$ cat config.mk
export PLATFORM = asap7
export DESIGN_NAME = rx_lane_sync_ctrl
export DESIGN_NICKNAME = d
export VERILOG_FILES = /design/src/rtl/phy_pkg.sv /design/src/rtl/lane_lock_fsm.sv /design/src/rtl/rx_lane_sync_ctrl.sv
export SDC_FILE = /design/constraint.sdc
export NUM_CORES = 1
export LEC_CHECK = 0
export ABC_CLOCK_PERIOD_IN_PS = 840
export BUFFER_PORTS_ARGS = -buffer_cell BUFx2_ASAP7_75t_R
export CAP_MARGIN = 20
export CORE_MARGIN = 2
export CORE_UTILIZATION = 35
export CORNER = WC
export DETAILED_ROUTE_END_ITERATION = 10
export GPL_ROUTABILITY_DRIVEN = 0
export HOLD_SLACK_MARGIN = 2.0
export PLACE_DENSITY = 0.6
export SYNTH_ARGS = -nofsm -noshare
export SYNTH_HDL_FRONTEND = slang
export SYNTH_SLANG_ARGS = --single-unit
$ cat constraint.sdc
# times in ps, capacitances in fF
create_clock -name clk_2f -period 840 [get_ports clk_2f]
set_clock_uncertainty 5 [all_clocks]
set_input_delay 252 -clock clk_2f [delete_from_list [all_inputs] [get_ports clk_2f]]
set_output_delay 252 -clock clk_2f [all_outputs]
set_load 2 [all_outputs]
$ cat src/rtl/phy_pkg.sv
// ---------------------------------------------------------------------------
// phy_pkg
// Shared definitions for the two-lane PHY receive path.
//   - lane_state_t : per-lane lock FSM encoding (IDLE, LOCKING, SYNCED)
//   - ctrl_state_t : deskew controller encoding (WAIT_SYNC, MEASURE,
//                    ALIGNED, SKEW_ERR)
//   - COM_DEFAULT  : default alignment/idle symbol
//   - CNT_W        : width of the lane good/bad run counters
//   - SKEW_W       : width of the reported skew magnitude
//   - SKEW_CNT_W   : width of the skew measurement counter; one bit wider
//                    than SKEW_W so that "count + 1" can exceed the
//                    largest correctable skew without wrapping
// ---------------------------------------------------------------------------
package phy_pkg;

  localparam int         CNT_W       = 4;
  localparam int         SKEW_W      = 2;
  localparam int         SKEW_CNT_W  = 3;
  localparam logic [7:0] COM_DEFAULT = 8'hBC;

  typedef enum logic [1:0] {
    LANE_IDLE    = 2'd0,
    LANE_LOCKING = 2'd1,
    LANE_SYNCED  = 2'd2
  } lane_state_t;

  typedef enum logic [1:0] {
    CTRL_WAIT_SYNC = 2'd0,
    CTRL_MEASURE   = 2'd1,
    CTRL_ALIGNED   = 2'd2,
    CTRL_SKEW_ERR  = 2'd3
  } ctrl_state_t;

endpackage

$ cat src/rtl/lane_lock_fsm.sv
// ---------------------------------------------------------------------------
// lane_lock_fsm
// Per-lane lock tracker. A lane locks after SYNC_COUNT consecutive valid
// COM bytes and drops lock after LOSS_COUNT consecutive invalid cycles.
//
// Ports:
//   clk_2f     in   byte-rate clock
//   reset      in   asynchronous, active-high
//   lane_in    in   raw lane byte
//   valid_in   in   raw lane byte valid
//   force_idle in   controller request to drop back to IDLE (wins over all)
//   locked     out  one-cycle pulse on the first cycle spent in SYNCED
//   synced     out  lane is currently in SYNCED
// ---------------------------------------------------------------------------
module lane_lock_fsm
  import phy_pkg::*;
#(
  parameter logic [7:0] COM        = COM_DEFAULT,
  parameter int         SYNC_COUNT = 4,
  parameter int         LOSS_COUNT = 4
) (
  input  logic       clk_2f,
  input  logic       reset,
  input  logic [7:0] lane_in,
  input  logic       valid_in,
  input  logic       force_idle,
  output logic       locked,
  output logic       synced
);

  lane_state_t      r_state, w_stateNxt;
  logic [CNT_W-1:0] r_goodCnt, w_goodNxt;
  logic [CNT_W-1:0] r_badCnt, w_badNxt;
  logic             r_locked, w_lockedNxt;
  logic [CNT_W-1:0] w_goodInc, w_badInc;

  assign w_goodInc = r_goodCnt + CNT_W'(1);
  assign w_badInc  = r_badCnt + CNT_W'(1);

  // State and run counters. The locked pulse is registered together with
  // the SYNCED transition so it lines up with the first SYNCED cycle.
  always_ff @(posedge clk_2f or posedge reset) begin
    if (reset) begin
      r_state   <= LANE_IDLE;
      r_goodCnt <= '0;
      r_badCnt  <= '0;
      r_locked  <= 1'b0;
    end else begin
      r_state   <= w_stateNxt;
      r_goodCnt <= w_goodNxt;
      r_badCnt  <= w_badNxt;
      r_locked  <= w_lockedNxt;
    end
  end

  // Next-state logic. While locking, invalid cycles are ignored entirely;
  // only a valid non-COM byte breaks the run. Once synced, any valid byte
  // (COM or data) proves the lane is alive and clears the loss counter.
  always_comb begin
    w_stateNxt  = r_state;
    w_goodNxt   = r_goodCnt;
    w_badNxt    = r_badCnt;
    w_lockedNxt = 1'b0;
    if (force_idle) begin
      w_stateNxt = LANE_IDLE;
      w_goodNxt  = '0;
      w_badNxt   = '0;
    end else begin
      case (r_state)
        LANE_IDLE: begin
          if (valid_in && (lane_in == COM)) begin
            w_stateNxt = LANE_LOCKING;
            w_goodNxt  = CNT_W'(1);
          end
        end
        LANE_LOCKING: begin
          if (valid_in) begin
            if (lane_in == COM) begin
              w_goodNxt = w_goodInc;
              if (w_goodInc == CNT_W'(SYNC_COUNT)) begin
                w_stateNxt  = LANE_SYNCED;
                w_lockedNxt = 1'b1;
              end
            end else begin
              w_stateNxt = LANE_IDLE;
              w_goodNxt  = '0;
            end
          end
        end
        LANE_SYNCED: begin
          if (valid_in) begin
            w_badNxt = '0;
          end else if (w_badInc == CNT_W'(LOSS_COUNT)) begin
            w_stateNxt = LANE_IDLE;
            w_goodNxt  = '0;
            w_badNxt   = '0;
          end else begin
            w_badNxt = w_badInc;
          end
        end
        default: begin
          w_stateNxt = LANE_IDLE;
          w_goodNxt  = '0;
          w_badNxt   = '0;
        end
      endcase
    end
  end

  assign locked = r_locked;
  assign synced = (r_state == LANE_SYNCED);

endmodule

$ cat src/rtl/rx_lane_sync_ctrl.sv
// ---------------------------------------------------------------------------
// rx_lane_sync_ctrl
// Receive-side lane synchronizer and deskew controller for the two-lane PHY.
// Locks both lanes on COM runs, measures and removes inter-lane skew, and
// forwards aligned bytes (COM presented with valid low) only while ALIGNED.
//
// Build option: define RX_LANE_DESKEW_EN to compile in the skew measurement,
// the early-lane delay lines, the MEASURE/SKEW_ERR states and skew_err.
// Without it both lanes have a fixed 1-cycle latency and the skew status
// outputs are tied to 0.
//
// Ports:
//   clk_2f                 in   byte-rate clock
//   reset                  in   asynchronous, active-high
//   lane_0_in / lane_1_in  in   raw lane bytes
//   valid_in_0/valid_in_1  in   raw lane byte valids
//   lane_0 / lane_1        out  aligned bytes to the un-striper
//   valid_0 / valid_1      out  aligned byte valids (low for COM)
//   sync_0 / sync_1        out  lane is in SYNCED
//   active                 out  controller is in ALIGNED
//   skew                   out  measured skew magnitude
//   skew_lane              out  lane that was delayed (the early one)
//   skew_err               out  sticky: skew exceeded MAX_SKEW
// ---------------------------------------------------------------------------
module rx_lane_sync_ctrl
  import phy_pkg::*;
#(
  parameter logic [7:0] COM        = COM_DEFAULT,
  parameter int         SYNC_COUNT = 4,
  parameter int         LOSS_COUNT = 4,
  parameter int         MAX_SKEW   = 3
) (
  input  logic              clk_2f,
  input  logic              reset,
  input  logic [7:0]        lane_0_in,
  input  logic [7:0]        lane_1_in,
  input  logic              valid_in_0,
  input  logic              valid_in_1,
  output logic [7:0]        lane_0,
  output logic [7:0]        lane_1,
  output logic              valid_0,
  output logic              valid_1,
  output logic              sync_0,
  output logic              sync_1,
  output logic              active,
  output logic [SKEW_W-1:0] skew,
  output logic              skew_lane,
  output logic              skew_err
);

  ctrl_state_t r_state, w_stateNxt;
  logic        w_locked0, w_locked1;
  logic        w_sync0, w_sync1;
  logic        w_forceIdle;
  logic [7:0]  w_dlyByte0, w_dlyByte1;
  logic        w_dlyVld0, w_dlyVld1;
  logic [7:0]  r_lane0, r_lane1;
  logic        r_valid0, r_valid1;

  lane_lock_fsm #(
    .COM        (COM),
    .SYNC_COUNT (SYNC_COUNT),
    .LOSS_COUNT (LOSS_COUNT)
  ) u_lane0 (
    .clk_2f     (clk_2f),
    .reset      (reset),
    .lane_in    (lane_0_in),
    .valid_in   (valid_in_0),
    .force_idle (w_forceIdle),
    .locked     (w_locked0),
    .synced     (w_sync0)
  );

  lane_lock_fsm #(
    .COM        (COM),
    .SYNC_COUNT (SYNC_COUNT),
    .LOSS_COUNT (LOSS_COUNT)
  ) u_lane1 (
    .clk_2f     (clk_2f),
    .reset      (reset),
    .lane_in    (lane_1_in),
    .valid_in   (valid_in_1),
    .force_idle (w_forceIdle),
    .locked     (w_locked1),
    .synced     (w_sync1)
  );

`ifdef RX_LANE_DESKEW_EN

  logic [SKEW_CNT_W-1:0]     r_skewCnt, w_skewCntNxt, w_skewCntInc;
  logic [SKEW_W-1:0]         r_skew, w_skewNxt;
  logic                      r_skewLane, w_skewLaneNxt;
  logic                      r_skewErr, w_skewErrNxt;
  logic                      w_firstSync, w_otherLocked;
  logic [MAX_SKEW-1:0][7:0]  r_srByte0, r_srByte1;
  logic [MAX_SKEW-1:0]       r_srVld0, r_srVld1;

  assign w_skewCntInc  = r_skewCnt + SKEW_CNT_W'(1);
  assign w_firstSync   = r_skewLane ? w_sync1 : w_sync0;
  assign w_otherLocked = r_skewLane ? w_locked0 : w_locked1;
  assign w_forceIdle   = (r_state == CTRL_SKEW_ERR);

  // Controller state plus skew bookkeeping. skew/skew_lane only change on
  // entry to ALIGNED or MEASURE, so the delay tap stays stable while aligned.
  always_ff @(posedge clk_2f or posedge reset) begin
    if (reset) begin
      r_state    <= CTRL_WAIT_SYNC;
      r_skewCnt  <= '0;
      r_skew     <= '0;
      r_skewLane <= 1'b0;
      r_skewErr  <= 1'b0;
    end else begin
      r_state    <= w_stateNxt;
      r_skewCnt  <= w_skewCntNxt;
      r_skew     <= w_skewNxt;
      r_skewLane <= w_skewLaneNxt;
      r_skewErr  <= w_skewErrNxt;
    end
  end

  // Controller next state. In MEASURE the first lane losing lock beats an
  // overflowing count, which in turn beats the other lane's lock pulse, so
  // a simultaneous loss and pulse always lands in SKEW_ERR.
  always_comb begin
    w_stateNxt    = r_state;
    w_skewCntNxt  = r_skewCnt;
    w_skewNxt     = r_skew;
    w_skewLaneNxt = r_skewLane;
    w_skewErrNxt  = r_skewErr;
    case (r_state)
      CTRL_WAIT_SYNC: begin
        if (w_locked0 && w_locked1) begin
          w_stateNxt    = CTRL_ALIGNED;
          w_skewNxt     = '0;
          w_skewLaneNxt = 1'b0;
        end else if (w_locked0) begin
          w_stateNxt    = CTRL_MEASURE;
          w_skewCntNxt  = '0;
          w_skewLaneNxt = 1'b0;
        end else if (w_locked1) begin
          w_stateNxt    = CTRL_MEASURE;
          w_skewCntNxt  = '0;
          w_skewLaneNxt = 1'b1;
        end
      end
      CTRL_MEASURE: begin
        if (!w_firstSync) begin
          w_stateNxt = CTRL_SKEW_ERR;
        end else if (w_skewCntInc > SKEW_CNT_W'(MAX_SKEW)) begin
          w_stateNxt   = CTRL_SKEW_ERR;
          w_skewErrNxt = 1'b1;
        end else if (w_otherLocked) begin
          w_stateNxt = CTRL_ALIGNED;
          w_skewNxt  = w_skewCntInc[SKEW_W-1:0];
        end else begin
          w_skewCntNxt = w_skewCntInc;
        end
      end
      CTRL_SKEW_ERR: begin
        w_stateNxt = CTRL_WAIT_SYNC;
      end
      CTRL_ALIGNED: begin
        if (!(w_sync0 && w_sync1)) begin
          w_stateNxt = CTRL_WAIT_SYNC;
        end
      end
      default: begin
        w_stateNxt = CTRL_WAIT_SYNC;
      end
    endcase
  end

  // Free-running delay lines on both lanes; which one is tapped is decided
  // by the skew measurement.
  always_ff @(posedge clk_2f or posedge reset) begin
    if (reset) begin
      r_srByte0 <= '0;
      r_srByte1 <= '0;
      r_srVld0  <= '0;
      r_srVld1  <= '0;
    end else begin
      r_srByte0[0] <= lane_0_in;
      r_srByte1[0] <= lane_1_in;
      r_srVld0[0]  <= valid_in_0;
      r_srVld1[0]  <= valid_in_1;
      for (int i = 1; i < MAX_SKEW; i++) begin
        r_srByte0[i] <= r_srByte0[i-1];
        r_srByte1[i] <= r_srByte1[i-1];
        r_srVld0[i]  <= r_srVld0[i-1];
        r_srVld1[i]  <= r_srVld1[i-1];
      end
    end
  end

  // Tap selection. The next-cycle skew values are used so the very first
  // byte pair loaded on entry to ALIGNED is already deskewed.
  always_comb begin
    w_dlyByte0 = lane_0_in;
    w_dlyByte1 = lane_1_in;
    w_dlyVld0  = valid_in_0;
    w_dlyVld1  = valid_in_1;
    for (int k = 1; k <= MAX_SKEW; k++) begin
      if (w_skewNxt == SKEW_W'(k)) begin
        if (w_skewLaneNxt) begin
          w_dlyByte1 = r_srByte1[k-1];
          w_dlyVld1  = r_srVld1[k-1];
        end else begin
          w_dlyByte0 = r_srByte0[k-1];
          w_dlyVld0  = r_srVld0[k-1];
        end
      end
    end
  end

  assign skew      = r_skew;
  assign skew_lane = r_skewLane;
  assign skew_err  = r_skewErr;

`else

  logic w_unused;

  assign w_forceIdle = 1'b0;
  assign w_dlyByte0  = lane_0_in;
  assign w_dlyByte1  = lane_1_in;
  assign w_dlyVld0   = valid_in_0;
  assign w_dlyVld1   = valid_in_1;
  assign skew        = '0;
  assign skew_lane   = 1'b0;
  assign skew_err    = 1'b0;
  assign w_unused    = ^{w_locked0, w_locked1, 2'(MAX_SKEW)};

  // Controller state register for the non-deskew build.
  always_ff @(posedge clk_2f or posedge reset) begin
    if (reset) begin
      r_state <= CTRL_WAIT_SYNC;
    end else begin
      r_state <= w_stateNxt;
    end
  end

  // Without deskew, alignment is simply "both lanes synced".
  always_comb begin
    w_stateNxt = r_state;
    case (r_state)
      CTRL_WAIT_SYNC: begin
        if (w_sync0 && w_sync1) begin
          w_stateNxt = CTRL_ALIGNED;
        end
      end
      CTRL_ALIGNED: begin
        if (!(w_sync0 && w_sync1)) begin
          w_stateNxt = CTRL_WAIT_SYNC;
        end
      end
      default: begin
        w_stateNxt = CTRL_WAIT_SYNC;
      end
    endcase
  end

`endif

  // Output register. It is loaded against the next controller state, so the
  // data outputs are non-zero exactly while the controller is ALIGNED and
  // fall to zero on the same edge that drops active.
  always_ff @(posedge clk_2f or posedge reset) begin
    if (reset) begin
      r_lane0  <= '0;
      r_lane1  <= '0;
      r_valid0 <= 1'b0;
      r_valid1 <= 1'b0;
    end else if (w_stateNxt == CTRL_ALIGNED) begin
      r_lane0  <= w_dlyByte0;
      r_lane1  <= w_dlyByte1;
      r_valid0 <= w_dlyVld0 && (w_dlyByte0 != COM);
      r_valid1 <= w_dlyVld1 && (w_dlyByte1 != COM);
    end else begin
      r_lane0  <= '0;
      r_lane1  <= '0;
      r_valid0 <= 1'b0;
      r_valid1 <= 1'b0;
    end
  end

  assign lane_0  = r_lane0;
  assign lane_1  = r_lane1;
  assign valid_0 = r_valid0;
  assign valid_1 = r_valid1;
  assign sync_0  = w_sync0;
  assign sync_1  = w_sync1;
  assign active  = (r_state == CTRL_ALIGNED);

endmodule

Word-level counts from Yosys, hierarchy flattened. Cells that the tools add are included.

Register bits: 40. Input bits: 20. Output and inout bits: 25.

Add/sub/neg operators: 4. Equal/unequal tests: 24. Mux-type cells: 39. Reductions and logical operators: 14.

Operator list (number): 2-to-1 mux 4 bit (14); 2-to-1 mux 2 bit (14); case mux 4 bit (3 select lines) (2); adder 4 x 1 -> 4 bit (second input constant) (4); equality test 4 x 3 -> 1 bit (second input constant) (4); equality test 8 bit (second input constant) (2); 2-to-1 mux 8 bit (2); != test 8 bit (second input constant) (2); case mux 4 bit (2 select lines) (2); case mux 2 bit (3 select lines) (2); AND reduction 5 bit (2); equality test 2 bit (second input constant) (4); != test 2 x 1 -> 1 bit (second input constant) (4); != test 2 bit (second input constant) (4); AND reduction 4 bit (2); zero test 2 bit (3); != test 3 bit (second input constant) (2); logical AND 1 bit (5); equality test 2 x 1 -> 1 bit (second input constant) (2); case mux 2 bit (2 select lines) (1); OR reduction 2 bit (2); 2-to-1 mux 1 bit (2).

Depth between registers and ports, before layout. Gate-level depths: netlist (run 1).

Depth in word-level cells: 6. Gate-level depth with buffers: 7. Mapped depth without buffers: 5.

Modules after synthesis. Synthesis (run 1) repeated with hierarchy kept, for this count alone.

Cell total of the unflattened synthesis: 249. Area total of the unflattened synthesis: 33.344 µm².

Modules (own cells, without submodules): rx_lane_sync_ctrl (instances 1, cells each 83, area an instance 11.664 µm², seq. area each 7.203 µm²); lane_lock_fsm (u_lane1) (instances 1, cells each 85, area an instance 10.906 µm², seq. area each 4.170 µm²); lane_lock_fsm (u_lane0) (instances 1, cells each 81, area an instance 10.775 µm², seq. area each 4.170 µm²).

Least setup slack after synthesis (run 1). Ideal clock, no wire load.

Path type: in2reg. Start: input lane_0_in[1]. End: register u_lane0.r_goodCnt[2]. Setup time: 33.2 ps. Arrival time: 564.8 ps. Required time: 801.8 ps. Setup slack: 237.0 ps. Cell stages on the path: 5. Cells stage by stage: OR2x2 OR5x1 AOI221x1 AND4x2 OR3x2.

Longest elaborated chain between the ends: 4. Elaborated cells between the ends (all ways): 7.

RTL lines: start, declared (line rx_lane_sync_ctrl.sv:35) `input logic [7:0] lane_0_in,`; equality test 8 bit (*) (line lane_lock_fsm.sv:71, lane_lock_fsm.sv:78); 2-to-1 mux 4 bit / logical AND 1 bit (equally long branches) (line lane_lock_fsm.sv:78, lane_lock_fsm.sv:71); 2-to-1 mux 4 bit / != test 2 x 1 -> 1 bit (equally long branches); case mux 4 bit (3 select lines) / AND reduction 4 bit (equally long branches); end signal, assigned (line lane_lock_fsm.sv:50) `r_goodCnt <= w_goodNxt;`; end, declared (line lane_lock_fsm.sv:32) `logic [CNT_W-1:0] r_goodCnt, w_goodNxt;`.

Every way passes the cells marked *; elsewhere a longest branch is shown, timed or not. The select of a mux whose other input is x is not followed. A chain may end at the register's enable or synchronous reset.

Worst setup path after layout (run 1).
Start: register u_lane1.r_state[1]. End: output sync_1.

Longest elaborated chain between the ends: 1.

RTL lines: start, declared (line lane_lock_fsm.sv:31) `lane_state_t r_state, w_stateNxt;`; start signal, assigned (line lane_lock_fsm.sv:49) `r_state <= w_stateNxt;`; equality test 2 bit (line lane_lock_fsm.sv:111) `assign synced = (r_state == LANE_SYNCED);`; end, declared (line rx_lane_sync_ctrl.sv:44) `output logic sync_1,`.

No other way between the ends.

==> flow_summary.yaml, run 1 <==
pwr:
  power.density_nw_per_um2: 2260
  vdd_ir_drop_max_mv: 0.622
  p_leak_nw: 370
  power.total_uw: 81.8
worst_setup_path:
  cp_cell_sequence: "INVx1 -> NAND2x1 -> INVx1 -> BUFx2"
  critPathArrivalTime_ps: 440
  endpoint_kind: "output pin"
  critPathRequiredTime_ps: 583
  critPathMaxStageDelay_ps: 153
  worstSetupPathType: "flop to output pin"
  path_delay_family: "flip-flops"
  crit_path_frequent_cell: "INVx1"
  cp.buffers_inverters: 3
  path_max_fanout: 10
  critPathLaunchType: "flop"
  cpMaxStageDelayCell: "DFFASRHQNx1"
clock_tree:
  postCtsHoldBufs: 0
  clk_latency_ps: 79
  cts_setup_buffers: 0
  cts.clk_slew.worst_paths_ps: 56
  numCtsBuffers: 5
  cts_tree: "built"
  clock_path_buffers: 2
  post_cts_resized: 0
  clkSinkCount: 39
  ctsHtreeMaxLevel: 2
  cts_root_buf: "BUFx2"
place:
  place_inst: 348
  dp_hpwl_um: 442
  pre_cts_ws_ps: 190
  io_buffers: 40
  placed_area_sq_um: 35.4
synthesis:
  synth_seq_cells: 39
  yosys_most_used_dff: "DFFASRHQNx1"
  yosys_warnings: 1
  async_flop_share: 1.00
  synth-seq-area-share: 0.490
  synthCells: 217
  synth_cell_type_count: 34
  netlist_area_sq_um: 30.2
  synth.avg_cell_area_sq_um: 0.139
sta:
  fin_crit_sh: 0.830
  rsz0062_at_grt: "no"
  fin_hold_ws_ps: 87.4
  fin_ws_ps: 143
  max_freq_mhz: 1430
  tns_ps: 0
  relSlewSlack: 0.411
  slew_viol_final: 0
  worst_pin_slew_ps: 188
  period_minus_slack_ps: 697
  hold_viol_final: 0
  setup_viol_count_final: 0
grt:
  grt_overflow: 0
  grt_max_degree: 26
  grt_util_all_layers: 0.0382
  grt_pass1_vias: 1897
  grt_pass1_wl_um: 904
route:
  drt-total-wl_um: 552
  drc: 0
  wl_m3_um: 244
  dr_wl_m4_um: 40
  drt-m2-wl_um: 238
  first_pass_iters: 4
  vias: 2065
  first_iter_violations: 40
  wl_per_cell_um: 1.55
  drt.antenna.violating_nets: 0
  via_per_inst: 5.80
layout:
  drive_gt1_frac: 0.297
  layout_common_cells: "BUFx2 (46), INVx1 (41), DFFASRHQNx1 (39), TIEHIx1 (39), AND2x2 (21)"
  instances_no_fill: 356
  fin_util: 0.443
  design_area_sq_um: 36.3
  diodes: 0
  nets: 309
  areaGrowthSynthToFinish_pct: 20.3
  final_common_cell: "BUFx2"
die:
  chipHeight_um: 13.3
  die_w_um: 13.3
  rows: 33
  core_area_sq_um: 81.8
  start_util: 0.369
  io_pins: 45
  die_area_sq_um: 176
hold_path:
  hp-class: "flop to flop"
run:
  max_cap_viol_count: 0
outcome:
  outcome: "finished, final reports clean"
[cell usage after synthesis (3+ instances only)]
master | n | area (sq um)
AND2x2 | 21 | 1.84
AND4x1 | 4 | 0.408
OA21x2 | 5 | 0.510
AOI21x1 | 3 | 0.350
AO32x1 | 7 | 0.816
OAI21x1 | 9 | 1.05
DFFASRHQNx1 | 39 | 14.8
BUFx2 | 14 | 1.02
OR3x1 | 5 | 0.437
AO21x1 | 11 | 0.962
INVx1 | 42 | 1.84
NAND2x1 | 7 | 0.612
NOR2x1 | 10 | 0.875
OA211x2 | 3 | 0.350
OR5x1 | 5 | 0.583
AND3x1 | 12 | 1.05
[cell families after synthesis]
| family | Yosys count | synth area share |
|---|---|---|
| compound gates | 43 | 0.163 |
| flops | 39 | 0.490 |
| other cells | 2 | 0.00290 |
| buf+inv | 60 | 0.113 |
| simple gates | 73 | 0.230 |
[flip-flops by register name, summed over array words and instances (netlist names)]
register           count
lane_1                 8
u_lane0.r_state        2
u_lane1.r_state        2
u_lane1.r_goodCnt      4
r_state                1
u_lane0.r_goodCnt      4
lane_0                 8
valid_0                1
u_lane0.r_badCnt       4
u_lane1.r_badCnt       4
valid_1                1
[path summary, 6_finish.rpt]
check                                            end  slack [ps]            startpoint  depth (start not counted)
worst max-delay path                          sync_1         143    u_lane1.r_state[1]                          4
worst min-delay path            u_lane1.r_goodCnt[2]          87  u_lane1.r_goodCnt[2]                          1
worst max register to register    u_lane0.r_state[0]         369    u_lane0.r_state[1]                          5
worst min register to register  u_lane1.r_goodCnt[2]          87  u_lane1.r_goodCnt[2]                          1
max in group asynchronous        u_lane0.r_badCnt[0]         496                 reset                          3
min in group asynchronous                  lane_1[5]         177                 reset                          2
[worst register-to-register path, stage delays in order (launching register included)]
cell and delay, ps:
DFFASRHQNx1 162, INVx8 29, AND2x6 42, AOI221x1 90, OA211x2 108, AO21x1 35
[report_power, final]
group | internal (mW) | total [mW] | leakage (nW) | switching (mW)
Clock | 0.0122 | 0.0261 | 13.3 | 0.0139
Sequential | 0.0284 | 0.0338 | 72.1 | 0.00537
Combinational | 0.00999 | 0.0219 | 285 | 0.0116
Total | 0.0506 | 0.0818 | 370 | 0.0308
[layout make-up]
class                   count  area (sq um)
repair buffers             41          2.99
clock buffers               7         0.744
fillers                   449          45.5
inverters                  43          2.00
flip-flops and latches     39          14.8
well taps                  66          1.92
clock inverters             1        0.0729
tie cells                  43          1.88
multi-input cells         116          11.9
[per-layer routing]
metal | part of all wire | vias to the layer above | GRT usage
M1 | - | 810 | -
M2 | 0.43 | 1127 | 0.0915
M3 | 0.44 | 101 | 0.0677
M4 | 0.072 | 27 | 0.0126
M5 | 0.053 | 0 | 0.0161
M6 | 0 | 0 | 0
M7 | 0 | - | 0
No activity file was read; power rests on OpenSTA's default activity.
==> run 2, diff against run 1 <==
Settings changed: ABC_AREA set to 1, ABC_CLOCK_PERIOD_IN_PS 840 to 562, PLACE_DENSITY 0.6 to 0.62.
Clock period 840 ps to 562 ps, I/O delays scaled along.
==> flow_summary.yaml, run 2 <==
route:
  wl_m3_um: 289
  drt-m2-wl_um: 237
  drt.antenna.violating_nets: 0
  vias: 2146
  drc: 0
  first_iter_violations: 67
  dr_wl_m4_um: 41
  wl_per_cell_um: 1.49
  drt-total-wl_um: 605
  via_per_inst: 5.30
  first_pass_iters: 2
pwr:
  switching_power_uw: 62.9
  p_int_uw: 80.8
  combPwrFrac: 0.367
  p_leak_nw: 402
  switching_share: 0.436
  vdd_ir_drop_max_mv: 1.18
  power.density_nw_per_um2: 3600
  seq_power_share: 0.374
  clkPwrFrac: 0.259
layout:
  final_common_cell: "INVx1"
  diodes: 0
  layout_common_cells: "INVx1 (52), BUFx2 (45), DFFASRHQNx1 (39), TIEHIx1 (39), NAND2x1 (32)"
  areaGrowthSynthToFinish_pct: 19.9
  design_area_sq_um: 40.1
  nets: 354
  drive_gt1_frac: 0.269
worst_setup_path:
  critPathLaunchType: "flop"
  critPathArrivalTime_ps: 358
  critPathRequiredTime_ps: 388
  endpoint_kind: "output pin"
  cpMaxStageDelayCell: "DFFASRHQNx1"
  path_delay_family: "flip-flops"
  cp_cell_sequence: "INVx3 -> NAND2x2 -> INVx1 -> BUFx2"
  critPathMaxStageDelay_ps: 143
  worstSetupPathType: "flop to output pin"
  cp.buffers_inverters: 3
  path_max_fanout: 7
  r2r_slack_ps: 141
sta:
  rsz0062_at_grt: "no"
  period_minus_slack_ps: 532
  relSlewSlack: 0.388
  fin_crit_sh: 0.946
  tns_ps: 0
  hold_viol_final: 0
  slew_viol_final: 0
  worst_pin_slew_ps: 196
  max_freq_mhz: 1880
  setup_viol_count_final: 0
clock_tree:
  postCtsHoldBufs: 0
  clock_path_buffers: 2
  cts_root_buf: "BUFx2"
  post_cts_resized: 0
  cts_tree: "built"
  ctsHtreeMaxLevel: 2
  clk_latency_ps: 83
  clkSinkCount: 39
  cts.clk_slew.worst_paths_ps: 62
  cts_setup_buffers: 0
  numCtsBuffers: 5
synthesis:
  synth_area_leaders: "DFFASRHQNx1 (44%), NAND2x1 (8.4%), NOR2x1 (7.3%)"
  synthCells: 258
  synth-seq-area-share: 0.442
  yosysMostFrequentCell: "INVx1"
  synth.avg_cell_area_sq_um: 0.130
  async_flop_share: 1.00
  synth_common_cells: "INVx1 (53), DFFASRHQNx1 (39), NAND2x1 (32)"
  synth_top_area_frac: 0.442
  yosysTopAreaCell: "DFFASRHQNx1"
  netlist_area_sq_um: 33.4
  yosys_warnings: 1
  synth_cell_type_count: 26
  yosys_most_used_dff: "DFFASRHQNx1"
  synth_seq_cells: 39
die:
  start_util: 0.366
  io_pins: 45
  core_area_sq_um: 91.3
  die_w_um: 13.8
  chipHeight_um: 13.8
  rows: 35
  die_area_sq_um: 190
grt:
  grt_pass1_vias: 2107
  grt_overflow: 0
  grt_util_all_layers: 0.0403
  grt_max_degree: 30
  grt_pass1_wl_um: 1010
place:
  io_buffers: 40
  dp_hpwl_um: 496
  placed_area_sq_um: 39.3
run:
  max_cap_viol_count: 0
hold_path:
  hp-class: "flop to flop"
outcome:
  outcome: "finished, final reports clean"
-- run 2: changes by cell type after synthesis, moves of 5 or more --
cell	before	now
INVx1	42	53
XOR2x2	0	6
OR5x1	5	0
NOR2x1	10	28
NAND2x1	7	32
AND3x1	12	3
OAI21x1	9	14
-- run 2: logic make-up after synthesis --
family,after synthesis,synth area share
other,2,0.00262
xor gates and xnor gates,6,0.0288
AOI/OAI and AO/OA,42,0.137
buffers and inverters,68,0.103
and+or+nand+nor,101,0.286
DFF,39,0.442
-- run 2: final cells by class --
cell class                      count  area, sq um
Fill cell                         503         51.3
Sequential cell                    39         14.8
Tap cell                           70         2.04
Inverter                           55         2.48
Timing Repair Buffer               41         3.03
Multi-Input combinational cell    149         15.1
Clock buffer                        6        0.569
Clock inverter                      2        0.175
Tie cell                           43         1.88
-- run 2: routing by layer --
metal  vias to the layer above  share of wire  global-route usage
M7                           -              0                   0
M6                           0              0                   0
M5                           0          0.060              0.0180
M4                          36          0.068              0.0160
M3                          83           0.48              0.0797
M2                        1144           0.39              0.0833
M1                         883              -                   -
-- run 2: final timing paths --
| kind | start | endpoint | cells after the start |
|---|---|---|---|
| min in group asynchronous | reset | u_lane0.r_goodCnt[1] | 2 |
| hold reg to reg | u_lane0.r_goodCnt[0] | u_lane0.r_goodCnt[0] | 1 |
| setup / recovery | u_lane0.r_state[1] | sync_0 | 4 |
| hold / removal | u_lane0.r_goodCnt[0] | u_lane0.r_goodCnt[0] | 1 |
| setup reg to reg | u_lane1.r_state[1] | valid_1 | 4 |
| max in group asynchronous | reset | u_lane1.r_state[0] | 3 |
-- run 2: stage by stage --
stage	power (mW)	setup slack (ps)	util	instances	hold slack [ps]
global route	0.151	9.20	0.439	405	92.0
CTS	0.146	24.2	0.439	405	97.0
floorplan	0.102	141	-	299	90.4
detailed placement	0.108	102	0.430	397	97.9
global placement	0.108	107	0.430	397	95.7
finish	0.144	30.2	0.439	405	97.1
-- run 2: power groups by stage --
stage	registers (mW)	logic, mW	clock network (mW)
5_1_grt	0.0545	0.0562	0.0406
3_3_place_gp	0.0553	0.0524	0
2_1_floorplan	0.0545	0.0473	0
6_report	0.0539	0.0529	0.0373
4_1_cts	0.0540	0.0532	0.0386
3_5_place_dp	0.0553	0.0530	0
==> run 3, diff against run 2 <==
==> constraint.sdc (replaced) <==
# times in ps, capacitances in fF
create_clock -name clk_2f -period 562 [get_ports clk_2f]
set_clock_uncertainty 5 [all_clocks]
set_input_delay 112.4 -clock clk_2f [delete_from_list [all_inputs] [get_ports clk_2f]]
set_output_delay 112.4 -clock clk_2f [all_outputs]
set_load 2 [all_outputs]
==> flow_summary.yaml, run 3 (synthesis gave the netlist of run 2 again) <==
outcome:
  outcome: "finished, final reports clean"
die:
  core_area_sq_um: 91.3
  die_w_um: 13.8
  chipHeight_um: 13.8
  start_util: 0.366
  io_pins: 45
  rows: 35
  die_area_sq_um: 190
clock_tree:
  cts_setup_buffers: 0
  clkSinkCount: 39
  ctsHtreeMaxLevel: 2
  cts_root_buf: "BUFx2"
  clk_latency_ps: 81
  clock_path_buffers: 2
  postCtsHoldBufs: 0
  post_cts_resized: 0
  cts.clk_slew.worst_paths_ps: 62
  numCtsBuffers: 5
  cts_tree: "built"
grt:
  grt_util_all_layers: 0.0388
  grt_overflow: 0
  grt_pass1_wl_um: 988
  grt_max_degree: 34
  grt_pass1_vias: 2026
route:
  drc: 0
  drt-total-wl_um: 587
  drt-m2-wl_um: 239
  drt.antenna.violating_nets: 0
  wl_m3_um: 264
  first_pass_iters: 2
  dr_wl_m4_um: 47
  vias: 2177
  first_iter_violations: 36
  via_per_inst: 5.38
  wl_per_cell_um: 1.45
pwr:
  p_leak_nw: 401
  combPwrFrac: 0.368
  power.density_nw_per_um2: 3590
  seq_power_share: 0.376
  switching_power_uw: 62.6
  p_int_uw: 80.6
  switching_share: 0.436
  vdd_ir_drop_max_mv: 1.11
  clkPwrFrac: 0.256
worst_setup_path:
  critPathRequiredTime_ps: 445
  r2r-start: "u_lane1.r_state[1]"
  critPathLaunchType: "flop"
  worstSetupPathType: "flop to output pin"
  startpoint: "u_lane0.r_state[1]"
  critPathArrivalTime_ps: 358
  endpoint_kind: "output pin"
  path_max_fanout: 7
run:
  max_cap_viol_count: 0
layout:
  instances_no_fill: 405
  nets: 354
  areaGrowthSynthToFinish_pct: 19.8
  diodes: 0
  final_common_cell: "INVx1"
  layout_common_cells: "INVx1 (52), BUFx2 (46), DFFASRHQNx1 (39), TIEHIx1 (39), NAND2x1 (32)"
  fin_util: 0.438
  drive_gt1_frac: 0.269
sta:
  max_freq_mhz: 2110
  hold_viol_final: 0
  fin_crit_sh: 0.845
  period_minus_slack_ps: 475
  relSlewSlack: 0.315
  worst_pin_slew_ps: 219
  tns_ps: 0
  rsz0062_at_grt: "no"
  slew_viol_final: 0
  setup_viol_count_final: 0
place:
  dp_hpwl_um: 479
  io_buffers: 40
  place_inst: 397
hold_path:
  hold_start: "lane_0_in[0]"
  hp-class: "input pin to flop"
run 3: cell types whose count changed in the layout (fill, tap and decap cells not counted):
| cell | change |
|---|---|
| BUFx2 | +1 |
| BUFx5 | -1 |
| INVx3 | -1 |
| INVx4 | +2 |
| INVx5 | -1 |
run 3: worst paths after layout:
kind                                        end  slack, ps  depth (start not counted)
setup / recovery                         sync_0         87                          4
hold / removal                        lane_0[0]         47                          2
setup reg to reg                        valid_1        150                          4
hold reg to reg            u_lane0.r_goodCnt[0]         97                          1
max in group asynchronous            r_state[1]        340                          3
min in group asynchronous    u_lane0.r_state[1]         65                          2
run 3: critical path, stage by stage, from the launching register on:
cell and delay, ps:
DFFASRHQNx1 143, INVx3 36, NAND2x2 40, INVx1 21, BUFx2 36
run 3: per-layer routing:
metal | global-route usage | up-vias | share of wire
M5 | 0.0168 | 2 | 0.061
M6 | 0 | 0 | 0
M1 | - | 883 | -
M4 | 0.0168 | 34 | 0.080
M3 | 0.0696 | 85 | 0.45
M2 | 0.0883 | 1173 | 0.41
M7 | 0 | - | 0
run 3: final cells by class:
class | instances | area, sq um
inverter | 55 | 2.48
tie | 43 | 1.88
sequential | 39 | 14.8
clock buffer | 6 | 0.569
tap | 70 | 2.04
timing repair buffer | 41 | 2.99
clock inverter | 2 | 0.175
fill | 491 | 51.3
multi-input combinational | 149 | 15.1
run 3: power groups by stage:
stage,combinational [mW],sequential [mW],clock (mW)
5_1_grt,0.0561,0.0546,0.0396
4_1_cts,0.0530,0.0541,0.0375
3_3_place_gp,0.0523,0.0554,0
2_1_floorplan,0.0473,0.0545,0
3_5_place_dp,0.0530,0.0554,0
6_report,0.0529,0.0540,0.0367
run 3: metrics by stage:
stage	power [mW]	hold slack (ps)	area, sq um	setup slack [ps]
global route	0.150	39.2	40.0	69.1
CTS	0.145	44.5	40.0	85.6
floorplan	0.102	90.4	35.2	188
global placement	0.108	98.0	39.3	159
finish	0.144	46.6	40.0	87.1
detailed placement	0.108	97.3	39.3	149
